## config.mk

```make
export PLATFORM = ihp-sg13g2
export DESIGN_NAME = chb_writer_flat
export DESIGN_NICKNAME = d
export VERILOG_FILES = /design/src/rtl/chb_pkg.sv /design/src/rtl/chb_writer_if.sv /design/src/rtl/chb_bank_tracker.sv /design/src/rtl/chb_writer.sv /design/src/flat_wrapper.sv
export SDC_FILE = /design/constraint.sdc
export NUM_CORES = 1
export LEC_CHECK = 0
export ABC_AREA = 1
export BUFFER_PORTS_ARGS = -buffer_cell sg13g2_buf_4
export CAP_MARGIN = 20
export CORE_UTILIZATION = 55
export CTS_BUF_LIST = sg13g2_buf_4 sg13g2_buf_8
export DETAILED_ROUTE_END_ITERATION = 10
export PLACE_DENSITY = 0.81
export SLEW_MARGIN = 20
export SYNTH_ARGS = -nofsm -noshare
export SYNTH_HDL_FRONTEND = slang
export SYNTH_HIERARCHICAL = 1
export SYNTH_SLANG_ARGS = --single-unit
export TNS_END_PERCENT = 50
```

## constraint.sdc

```tcl
create_clock -name clk -period 1.39 [get_ports clk]
set_clock_uncertainty 0.05 [all_clocks]
set_input_delay 0.139 -clock clk [delete_from_list [all_inputs] [get_ports clk]]
set_output_delay 0.139 -clock clk [all_outputs]
set_load 0.03 [all_outputs]
```

## src/rtl/chb_pkg.sv

```systemverilog
// Shared types and helpers for the channel-buffer write side.
// No logic of its own: typedefs, constants and pure functions.
// Nothing here sees or applies backpressure.
package chb_pkg;

  localparam int NUM_BANKS = 3;

  typedef logic [1:0] sym_t;
  typedef logic [1:0] bank_t;

  typedef enum logic [1:0] {
    IDLE,
    FILL,
    STALL
  } chb_wr_state_e;

  // Round-robin bank order 0 -> 1 -> 2 -> 0; value 3 is never produced.
  function automatic bank_t next_bank(input bank_t b);
    next_bank = (b == 2'd2) ? 2'd0 : b + 2'd1;
  endfunction

  // One-hot select vector for a bank index.
  function automatic logic [NUM_BANKS-1:0] bank_onehot(input bank_t b);
    bank_onehot = 3'b001 << b;
  endfunction

endpackage

```

## src/rtl/chb_writer_if.sv

```systemverilog
// Symbol input, RAM write port and bank-status bundle of the buffer writer.
// No latency: plain wires between the writer and its neighbours.
// u_k_valid/u_k_ready handshake upstream; bank_release credit from the reader.
interface chb_writer_if #(
  parameter int ADDR_W = 6
);
  import chb_pkg::*;

  logic              en;
  sym_t              u_k;
  logic              u_k_valid;
  logic              u_k_ready;
  logic              bank_release;
  sym_t              wr_data;
  logic [ADDR_W-1:0] wr_addr;
  logic              writeRAM1;
  logic              writeRAM2;
  logic              writeRAM3;
  logic              readRAM1;
  logic              readRAM2;
  logic              readRAM3;
  logic              blk_done;

  // Writer side.
  modport slave (
    input  en, u_k, u_k_valid, bank_release,
    output u_k_ready, wr_data, wr_addr, writeRAM1, writeRAM2, writeRAM3,
           readRAM1, readRAM2, readRAM3, blk_done
  );

  // Environment side: symbol source plus reader.
  modport master (
    output en, u_k, u_k_valid, bank_release,
    input  u_k_ready, wr_data, wr_addr, writeRAM1, writeRAM2, writeRAM3,
           readRAM1, readRAM2, readRAM3, blk_done
  );

endinterface

```

## src/rtl/chb_bank_tracker.sv

```systemverilog
// Tracks which banks hold a complete block and which one the reader owns.
// Set lands one edge after blk_done; release drops readRAMx on the next cycle.
// bank_release is ignored while en is low or when the read bank is empty.
module chb_bank_tracker
  import chb_pkg::*;
(
  input  logic                 clk,
  input  logic                 rst,
  input  logic                 en,
  input  logic                 bank_release,
  input  logic [NUM_BANKS-1:0] set_i,
  output logic [NUM_BANKS-1:0] full_o,
  output logic [NUM_BANKS-1:0] clr_o,
  output logic [NUM_BANKS-1:0] read_o
);

  logic [NUM_BANKS-1:0] full_q, full_d;
  bank_t                rd_bank_q, rd_bank_d;
  logic                 rel_fire;

  // Release only counts when the oldest bank is actually full; set and clear
  // never collide because a full write bank forces the writer to stall.
  always_comb begin
    rel_fire  = en & bank_release & full_q[rd_bank_q];
    clr_o     = rel_fire ? bank_onehot(rd_bank_q) : '0;
    full_d    = (full_q & ~clr_o) | set_i;
    rd_bank_d = rel_fire ? next_bank(rd_bank_q) : rd_bank_q;
    read_o    = full_q[rd_bank_q] ? bank_onehot(rd_bank_q) : '0;
  end

  // Full flags and read pointer.
  always_ff @(posedge clk or negedge rst) begin
    if (!rst) begin
      full_q    <= '0;
      rd_bank_q <= '0;
    end else begin
      full_q    <= full_d;
      rd_bank_q <= rd_bank_d;
    end
  end

  assign full_o = full_q;

endmodule

```

## src/rtl/chb_writer.sv

```systemverilog
// Fills three RAM banks round-robin from a 2-bit symbol stream.
// Accepted symbol appears on the write port one cycle later; one symbol/cycle.
// u_k_ready drops while en is low or all three banks await the reader.
module chb_writer
  import chb_pkg::*;
#(
  parameter int DEPTH  = 64,
  parameter int ADDR_W = $clog2(DEPTH)
) (
  input  logic         clk,
  input  logic         rst,
  chb_writer_if.slave  bus
);

  localparam logic [ADDR_W-1:0] LAST_ADDR = ADDR_W'(DEPTH - 1);

  chb_wr_state_e        state_q, state_d;
  bank_t                wr_bank_q, wr_bank_d;
  logic [ADDR_W-1:0]    cnt_q, cnt_d;
  sym_t                 wr_data_q, wr_data_d;
  logic [ADDR_W-1:0]    wr_addr_q, wr_addr_d;
  logic [NUM_BANKS-1:0] strb_q, strb_d;
  logic                 blk_done_q, blk_done_d;

  logic [NUM_BANKS-1:0] full, clr, rd_onehot;
  logic                 ready, acc, last;
  bank_t                nb;

  // Reset gates ready so nothing is offered to the source while held.
  assign ready = bus.en & rst & (state_q != STALL);
  assign acc   = bus.u_k_valid & ready;
  assign last  = (cnt_q == LAST_ADDR);
  assign nb    = next_bank(wr_bank_q);

  // Next-state: write port, address counter, bank pointer and FSM.
  always_comb begin
    state_d    = state_q;
    wr_bank_d  = wr_bank_q;
    cnt_d      = cnt_q;
    wr_data_d  = wr_data_q;
    wr_addr_d  = wr_addr_q;
    strb_d     = '0;
    blk_done_d = 1'b0;
    if (acc) begin
      wr_data_d  = bus.u_k;
      wr_addr_d  = cnt_q;
      strb_d     = bank_onehot(wr_bank_q);
      blk_done_d = last;
      state_d    = FILL;
      if (last) begin
        cnt_d     = '0;
        wr_bank_d = nb;
        // A bank released on this very edge is free, so no stall for it.
        if (full[nb] & ~clr[nb]) state_d = STALL;
      end else begin
        cnt_d = cnt_q + ADDR_W'(1);
      end
    end
    // Leave STALL on the edge the blocking bank is freed; ready follows next cycle.
    if (state_q == STALL && clr[wr_bank_q]) state_d = FILL;
  end

  // Registered state and write-port outputs.
  always_ff @(posedge clk or negedge rst) begin
    if (!rst) begin
      state_q    <= IDLE;
      wr_bank_q  <= '0;
      cnt_q      <= '0;
      wr_data_q  <= '0;
      wr_addr_q  <= '0;
      strb_q     <= '0;
      blk_done_q <= 1'b0;
    end else begin
      state_q    <= state_d;
      wr_bank_q  <= wr_bank_d;
      cnt_q      <= cnt_d;
      wr_data_q  <= wr_data_d;
      wr_addr_q  <= wr_addr_d;
      strb_q     <= strb_d;
      blk_done_q <= blk_done_d;
    end
  end

  // The final write and its full flag are one edge apart, so the reader
  // can never see a bank before its last symbol is in the RAM. The set is
  // applied even if en drops in between, so a completed block is never lost.
  chb_bank_tracker u_tracker (
    .clk          (clk),
    .rst          (rst),
    .en           (bus.en),
    .bank_release (bus.bank_release),
    .set_i        (strb_q & {NUM_BANKS{blk_done_q}}),
    .full_o       (full),
    .clr_o        (clr),
    .read_o       (rd_onehot)
  );

  assign bus.u_k_ready = ready;
  assign bus.wr_data   = wr_data_q;
  assign bus.wr_addr   = wr_addr_q;
  assign bus.writeRAM1 = strb_q[0];
  assign bus.writeRAM2 = strb_q[1];
  assign bus.writeRAM3 = strb_q[2];
  assign bus.blk_done  = blk_done_q;
  assign bus.readRAM1  = rd_onehot[0];
  assign bus.readRAM2  = rd_onehot[1];
  assign bus.readRAM3  = rd_onehot[2];

endmodule

```

## src/flat_wrapper.sv

```systemverilog
// flat-port wrapper written by rule: the top's interface ports become plain ports
module chb_writer_flat import chb_pkg::*;
#(
  parameter int DEPTH  = 64,
  parameter int ADDR_W = $clog2(DEPTH)
)
  (clk, rst, bus_en, bus_u_k, bus_u_k_valid, bus_bank_release, bus_u_k_ready, bus_wr_data, bus_wr_addr, bus_writeRAM1, bus_writeRAM2, bus_writeRAM3, bus_readRAM1, bus_readRAM2, bus_readRAM3, bus_blk_done);
  chb_writer_if #(.ADDR_W(ADDR_W)) bus_i ();
  input  logic clk;
  input  logic rst;
  input wire logic [$bits(bus_i.en)-1:0] bus_en;
  input wire logic [$bits(bus_i.u_k)-1:0] bus_u_k;
  input wire logic [$bits(bus_i.u_k_valid)-1:0] bus_u_k_valid;
  input wire logic [$bits(bus_i.bank_release)-1:0] bus_bank_release;
  output wire logic [$bits(bus_i.u_k_ready)-1:0] bus_u_k_ready;
  output wire logic [$bits(bus_i.wr_data)-1:0] bus_wr_data;
  output wire logic [$bits(bus_i.wr_addr)-1:0] bus_wr_addr;
  output wire logic [$bits(bus_i.writeRAM1)-1:0] bus_writeRAM1;
  output wire logic [$bits(bus_i.writeRAM2)-1:0] bus_writeRAM2;
  output wire logic [$bits(bus_i.writeRAM3)-1:0] bus_writeRAM3;
  output wire logic [$bits(bus_i.readRAM1)-1:0] bus_readRAM1;
  output wire logic [$bits(bus_i.readRAM2)-1:0] bus_readRAM2;
  output wire logic [$bits(bus_i.readRAM3)-1:0] bus_readRAM3;
  output wire logic [$bits(bus_i.blk_done)-1:0] bus_blk_done;
  assign bus_i.en = bus_en;
  assign bus_i.u_k = bus_u_k;
  assign bus_i.u_k_valid = bus_u_k_valid;
  assign bus_i.bank_release = bus_bank_release;
  assign bus_u_k_ready = bus_i.u_k_ready;
  assign bus_wr_data = bus_i.wr_data;
  assign bus_wr_addr = bus_i.wr_addr;
  assign bus_writeRAM1 = bus_i.writeRAM1;
  assign bus_writeRAM2 = bus_i.writeRAM2;
  assign bus_writeRAM3 = bus_i.writeRAM3;
  assign bus_readRAM1 = bus_i.readRAM1;
  assign bus_readRAM2 = bus_i.readRAM2;
  assign bus_readRAM3 = bus_i.readRAM3;
  assign bus_blk_done = bus_i.blk_done;
  chb_writer #(.DEPTH(DEPTH), .ADDR_W(ADDR_W)) u_core (.clk(clk), .rst(rst), .bus(bus_i));
endmodule
```

### Word-level counts from Yosys, hierarchy flattened

Index checks and enable logic that the tools add are counted.
W data, S select, Z words.

* flip-flop bits (word level): 27
* input port bits: 7
* logic and storage cells: 55

* add/sub/neg operators: 3
* bitwise operators: 11
* eq/ne operators: 5
* order comparisons: 3
* shift-type cells: 2
* reduce and logical (&&, ||, !) cells: 3
* multiplexer cells: 19

Operators with widths (number)
* $mux W2: 6
* $lt A2 B3 Y1 const B: 3
* $mux W3: 3
* $bmux W1 S2: 4
* $add A6 B1 Y6 const B: 1
* $and A1 B1 Y1: 6
* $and A3 B3 Y3: 2
* $eq A2 B2 Y1 const B: 3
* $eq A6 B6 Y1 const B: 1
* $mux W6: 1
* $shl A1 B2 Y3 const A: 2
* $mux W1: 5
* $add A2 B1 Y2 const B: 2
* $not A3 Y3: 1
* $or A3 B3 Y3: 1
* $ne A2 B2 Y1 const B: 1
* $reduce_and A2 Y1: 1
* $reduce_bool A2 Y1: 1
* $logic_and A1 B1 Y1: 1
* $not A1 Y1: 1

### Longest topological paths before layout

Gate-level depths: netlist (run 1).

* depth after elaboration: 12
* depth in mapped cells: 14

### Hierarchy

The synthesis (run 1) kept the hierarchy.

By module, submodules not included
* chb_writer: cells each 101, sequential area each 1077.8 sq um, instances 1, area each 1778.1 sq um
* chb_bank_tracker: cells each 39, sequential area each 244.9 sq um, instances 1, area each 488.1 sq um

### Least setup slack after synthesis (run 1)

Ideal clock, no wire load.

* path type: register to register
* from: register u_core.u_tracker.rd_bank_q[1]
* to: register u_core.state_q[1]
* arrival: 933 ps
* setup time: 120 ps
* data required time: 1220 ps
* buffers on the path: 0
* period minus slack after synthesis: 1103 ps
* path slack: 287 ps
* cell stages (with the launch flop): 15
* cells stage by stage: dfrbpq_1 inv_2 nand3_1 nand3_1 nand3_1 inv_1 inv_1 nand2_1 nand2_1 nand2_1 nor2_1 nand2_1 nand2_1 nand2_1 nor2b_1

* cells in the longest elaborated chain, start to end: 12

RTL lines
* from (decl): line chb_bank_tracker.sv:18 `bank_t rd_bank_q, rd_bank_d;`
* from (signal assigned): line chb_bank_tracker.sv:38 `rd_bank_q <= rd_bank_d;`
* $bmux W1 S2: line chb_bank_tracker.sv:24 `rel_fire = en & bank_release & full_q[rd_bank_q];`
* $mux W1 (implied by the code): line chb_bank_tracker.sv:24
* $and A1 B1 Y1: line chb_bank_tracker.sv:24
* $mux W3 (*): line chb_bank_tracker.sv:25 `clr_o = rel_fire ? bank_onehot(rd_bank_q) : '0;`
* via u_core.clr[0]: line chb_writer.sv:25 `logic [NUM_BANKS-1:0] full, clr, rd_onehot;`
* $bmux W1 S2: line chb_writer.sv:54 `if (full[nb] & ~clr[nb]) state_d = STALL;`
* $mux W1 (implied by the code): line chb_writer.sv:54
* $not A1 Y1: line chb_writer.sv:54
* $and A1 B1 Y1: line chb_writer.sv:54
* $mux W2: line chb_writer.sv:54
* $mux W2: line chb_writer.sv:50 `if (last) begin`
* $mux W2: line chb_writer.sv:44 `if (acc) begin`
* $mux W2: line chb_writer.sv:60 `if (state_q == STALL && clr[wr_bank_q]) state_d = FILL;`
* to (signal assigned): line chb_writer.sv:74 `state_q <= state_d;`
* to (decl): line chb_writer.sv:17 `chb_wr_state_e state_q, state_d;`

Mark *: on every way through the listed nets, which the timed path passes. The rest lies on a longest branch. The select of a mux whose other input is x is not followed.
A chain may end at the register's enable or synchronous reset.

### Final worst setup path (run 1)

Same ends and word-level chain as after synthesis.

==> results.toml, run 1 <==
[run_status]
status = "finished, final reports clean"

[synthesis]
yosys_warnings = 5
ys_seq_area_frac = 0.5837
yosysTopAreaCell = "dfrbpq_1"
ys_ff_latch = 27
synth-main-ff-cell = "dfrbpq_1"
synth_top_area_frac = 0.5837
avgSynthCellArea_um2 = 16.19
synth_area_leaders = "dfrbpq_1, nand2_1, inv_1"
ys_types = 20
syn-cell-area_um2 = 2266
postSynthCellCount = 140
synth.net_count = 147

[layout]
fillers = 191
multi_input_area_um2 = 767.5
finish.utilization = 0.7021
final_common_cell = "nand2_1"
areaGrowthSynthToFinish_pct = 19.62
drive_above_1_share = 0.2229
antenna_cells = 0
final_cell_mix = "nand2_1, buf_4, inv_1"
seqCellArea_um2 = 1326
finalNetCount = 183

[timing]
drv_fanout = 0
period_minus_slack_ns = 1.277
worst_pin_slew_ns = 0.2415
finalCritPeriodShare = 0.9185
tns_ns = 0
rsz0062_at_grt = "no"
drv_slew = 0
clock.fmax_mhz = 783.3
relSlewSlack = 0.9037
hold_viol = 0
setup_viol = 0

[floorplanning]
ios = 23
rows = 16
die_area_um2 = 9839
dieHeight_um = 99.19
die_x_um = 99.19
start_util = 0.5869
taps = 0
coreArea_um2 = 3861

[critical_path]
cp-startpoint = "u_core/u_tracker/rd_bank_q[1]$_DFFE_PN0P_"
setup.worst_path.class = "reg2reg"
r2r-start = "u_core/u_tracker/rd_bank_q[1]$_DFFE_PN0P_"
cp-start-kind = "register"
endpoint_kind = "register"
ff2ff_setup_slack_ns = 0.11
crit_end = "u_core/state_q[1]$_DFFE_PN0P_"
crit_required_ns = 1.42
arrival_ns = 1.30
r2r-end = "u_core/state_q[1]$_DFFE_PN0P_"
reg2reg_depth = 15
critPathMaxFanout = 5

[placement]
dpl.hpwl_mm = 2.783
port_buffers = 22
gp_congestion = 0.4643

[drt]
wirelength_mm = 3.612
drc_errors = 0
dr_total_vias = 998
firstDrtPassIters = 4
viasPerCell = 5.703
ant_nets = 0
routedWlPerCell_um = 20.64
drt_iter0_markers = 48

[clocking]
cts.sinks = 27
clkLatencyLatePin_ns = 0.19
root_buffer = "buf_4"
cts_tree = "built"
clk_pin_slew_ns = 0.05
max-clock-path-buffers = 2
cts_buffers = 5
htreeDepth = 2

[global_route]
grt_max_degree = 9
grtUsageTotal = 0.05753
grt_pass1_vias = 1021
grt_pass1_wl_mm = 5.954
antenna_found_initial = 0
grt_overflow_total = 0

[pwr]
ir_drop_uv = 7973
p_per_area_nw_per_um2 = 897.2
leakagePower_uw = 0.08803

[min_path]
hold_start = "bus_u_k[0]"
hp-class = "in2reg"

[flow_run]
maxCapViolCount = 0
## synth_stat cells (2+ instances only)
cell       n
mux2_1     4
nor2_1    10
o21ai_1    5
nor2_2     2
xnor2_1    4
inv_1     25
nand2_2    3
a21oi_1    3
nand3_1   12
inv_2      2
dfrbpq_1  27
nand2_1   35
## critical path: stages, from the launching register on
cell and delay [ns]:
dfrbpq_2 0.23, nor2_2 0.05, nand2_1 0.06, nand3_1 0.13, buf_1 0.11, nand3_1 0.06
inv_1 0.05, inv_1 0.03, nand2_1 0.05, nand2_1 0.04, nand2_1 0.05, nor2_1 0.07
nand2_1 0.05, nand2_1 0.05, nand2_1 0.05, nor2b_1 0.05
## cells by family (layout without fill, tap and decap cells)
family,after synthesis,count (layout),synth area share
compound gates,10,10,0.04404
buf+inv,29,64,0.07766
flops,27,27,0.5837
mux,4,4,0.03203
simple gates,66,66,0.2370
xor+xnor,4,4,0.02562
## per-layer routing
| metal | vias to the layer above | routed length, um | track usage |
|---|---|---|---|
| Metal4 | 0 | 87 | 0 |
| Metal2 | 462 | 1787 | 0.1382 |
| Metal3 | 15 | 1737 | 0.09659 |
| Metal5 | - | 0 | 0 |
| Metal1 | 521 | - | - |
## flip-flops by register name (all words and copies together) (netlist names)
name,flops
u_core/bus.wr_addr,6
u_core/state_q,2
u_core/bus.wr_data,2
u_core/cnt_q,6
u_core/u_tracker/full_o,3
u_core/wr_bank_q,2
u_core/u_tracker/rd_bank_q,2
u_core/strb_q,3
u_core/bus.blk_done,1
## how the worst min path moves through the flow
stage,endpoint,slack (ns),depth (start not counted)
floorplan,u_core/bus.blk_done$_DFF_PN0_,0.19,0
global placement,u_core/cnt_q[4]$_DFFE_PN0P_,0.22,2
detailed placement,u_core/bus.wr_addr[4]$_DFFE_PN0P_,0.24,2
CTS,u_core/bus.wr_data[0]$_DFFE_PN0P_,0.08,2
global route,u_core/bus.wr_data[1]$_DFFE_PN0P_,0.07,2
finish,u_core/bus.wr_data[0]$_DFFE_PN0P_,0.09,2
## what timing repair did
| action | CTS | global route |
|---|---|---|
| setup endpoints to repair | 0 | 2 |
| hold buffers | 0 | 0 |
| gates resized for setup | 0 | 2 |
| setup buffers | 0 | 2 |
## power breakdown
part           switching, uW  internal [uW]  total [uW]
registers                129           1410        1540
clock network            157            135         293
logic                    328            275         604
total                    615           1820        2430
## per-stage QoR
step | total power [uW] | cell area (um2) | cells | hold WS (ns) | setup slack (ns)
after floorplan | 1876 | 2266 | 140 | 0.1860 | 0.2869
after global placement | 2099 | 2615 | 167 | 0.2220 | 0.2011
after detailed placement | 2133 | 2615 | 167 | 0.2372 | 0.1452
after CTS | 2424 | 2693 | 173 | 0.08207 | 0.1253
after global routing | 2545 | 2711 | 175 | 0.07216 | 0.03956
final | 2432 | 2711 | 175 | 0.08682 | 0.1133
## area by class of cell
| type | instances | area share |
|---|---|---|
| Clock buffer | 5 | 0.02677 |
| Clock inverter | 1 | 0.002008 |
| Inverter | 28 | 0.05957 |
| Multi-Input combinational cell | 84 | 0.2831 |
| Sequential cell | 27 | 0.4893 |
| Timing Repair Buffer | 30 | 0.1392 |
Note: power is estimated with default switching activity, not from simulation.
==> run 2: changes to the inputs <==
ABC_AREA = not set   (was 1)
REMOVE_ABC_BUFFERS = 1   (was not set)
==> results.toml, run 2 <==
[pwr]
ir_drop_uv = 8984
leakagePower_uw = 0.08538
p_total_uw = 2041
p_per_area_nw_per_um2 = 763.7

[drt]
metal2_length_mm = 2.024
drc_errors = 0
routedWlPerCell_um = 26.16
dr_total_vias = 933
wl_metal3_mm = 1.711
wirelength_mm = 3.819
viasPerCell = 6.390
firstDrtPassIters = 4
ant_nets = 0
wl_metal4_um = 82
drt_iter0_markers = 41

[placement]
place_ws_ns = 0.1770
placed_cells = 140
gp_congestion = 0.4570
dpl.hpwl_mm = 2.967
place_area_um2 = 2595
port_buffers = 22

[timing]
finalCritPeriodShare = 0.8974
rsz0062_at_grt = "no"
drv_slew = 0
hold_viol = 0
worst_pin_slew_ns = 0.2188
period_minus_slack_ns = 1.247
setup_viol = 0
clock.fmax_mhz = 801.7
tns_ns = 0
drv_fanout = 0
fin_ws_ns = 0.1426
relSlewSlack = 0.9127

[synthesis]
synth_common_cells = "dfrbpq_1, mux2_1, inv_1"
synth_compound_gate_area_share = 0.06141
yosysMostFrequentCell = "dfrbpq_1"
yosysTopAreaCell = "dfrbpq_1"
synth-simple-area-share = 0.1973
ys_ff_latch = 27
synth-main-ff-cell = "dfrbpq_1"
synth_top_area_frac = 0.5893
avgSynthCellArea_um2 = 20.04
synth_comb_area_leader = "simple AND/OR/NAND/NOR gates"
synthXorXnorAreaFrac = 0.03880
synth_area_leaders = "dfrbpq_1, mux2_1, and2_1"
postSynthCellCount = 112
yosys_warnings = 5
syn-cell-area_um2 = 2244
synthMuxAreaShare = 0.08084
ys_types = 25
ys_seq_area_frac = 0.5893

[critical_path]
ff2ff_setup_slack_ns = 0.14
r2r-end = "u_core/state_q[0]$_DFFE_PN0P_"
r2r-start = "u_core/u_tracker/rd_bank_q[0]$_DFFE_PN0P_"
reg2reg_depth = 7
setup.worst_path.class = "reg2reg"
crit_required_ns = 1.40
endpoint_kind = "register"
critPathMaxFanout = 6
crit_end = "u_core/state_q[0]$_DFFE_PN0P_"
arrival_ns = 1.26
cp-startpoint = "u_core/u_tracker/rd_bank_q[0]$_DFFE_PN0P_"
cp-start-kind = "register"

[floorplanning]
start_util = 0.5857
taps = 0
die_area_um2 = 9777
dieHeight_um = 98.88
ios = 23
coreArea_um2 = 3832
die_x_um = 98.88
rows = 16

[clocking]
clkLatencyLatePin_ns = 0.20
cts.sinks = 27
max-clock-path-buffers = 2
clk_pin_slew_ns = 0.05
htreeDepth = 2
cts_setup_buffers = 0
ctsHoldBuffers = 0
cts_tree = "built"
cts_buffers = 5
root_buffer = "buf_4"
cts-resized-gates = 0

[min_path]
hold_start = "bus_u_k[0]"
hp-class = "in2reg"

[flow_run]
maxCapViolCount = 0

[layout]
antenna_cells = 0
final_cell_mix = "buf_4, dfrbpq_1, mux2_1"
areaGrowthSynthToFinish_pct = 19.08
instances_no_fill = 146
drive_above_1_share = 0.2192
final_cell_area_um2 = 2673
finalNetCount = 154
fillers = 196

[global_route]
antenna_found_initial = 0
grt_max_degree = 9
grtUsageTotal = 0.06120
use_metal4 = 0
grt_pass1_wl_mm = 6.278
grt_overflow_total = 0
top_usage_layer = "Metal2"
grt_util_metal3 = 0.09391
gr-usage-metal2 = 0.1591
grt_pass1_vias = 959

[run_status]
status = "finished, final reports clean"
## run 2: worst max-delay path, cell delays in order (launching register included)
cell,delay [ns]
dfrbpq_1,0.26
nor2b_2,0.16
nand3_1,0.13
nor2_1,0.10
nand2b_1,0.10
a22oi_1,0.08
and3_1,0.12
o21ai_1,0.11
## run 2: power breakdown
part | total, uW | switching (uW) | internal [uW]
combinational | 372 | 185 | 187
clock | 301 | 166 | 135
sequential | 1370 | 89.6 | 1280
total | 2040 | 440 | 1600
## run 2: layout make-up
cell class / instances / area (um2) / share of cell area
clock inverters: 1 / 5.443 / 0.002037
clock buffers: 5 / 72.58 / 0.02716
repair buffers: 30 / 379.2 / 0.1419
multi-input cells: 75 / 849.1 / 0.3177
flip-flops and latches: 27 / 1323 / 0.4949
inverters: 8 / 43.55 / 0.01629
## run 2: cells by family (layout without fill, tap and decap cells)
family | Yosys count | after routing
compound gates | 13 | 13
xor+xnor | 6 | 6
buf+inv | 10 | 44
flops | 27 | 27
mux | 10 | 10
simple gates | 46 | 46
## run 2: worst min path at each step
stage	to	slack [ns]	cells after the start
after floorplan	u_core/bus.blk_done$_DFF_PN0_	0.19	0
after detailed placement	u_core/cnt_q[4]$_DFFE_PN0P_	0.24	1
after global routing	u_core/bus.wr_data[0]$_DFFE_PN0P_	0.07	1
after global placement	u_core/bus.wr_addr[5]$_DFFE_PN0P_	0.23	2
after CTS	u_core/bus.wr_data[0]$_DFFE_PN0P_	0.08	1
final	u_core/bus.wr_data[0]$_DFFE_PN0P_	0.08	2
## run 2: stage by stage
stage	hold WS [ns]	utilization
floorplan	0.1860	-
global placement	0.2282	0.6771
detailed placement	0.2367	0.6771
CTS	0.07832	0.6974
global route	0.07342	0.6974
finish	0.08382	0.6974
## run 2: metal layers
layer,share of wire,up-vias
Metal2,0.53,436
Metal3,0.45,26
Metal1,-,471
Metal5,0,-
Metal4,0.021,0
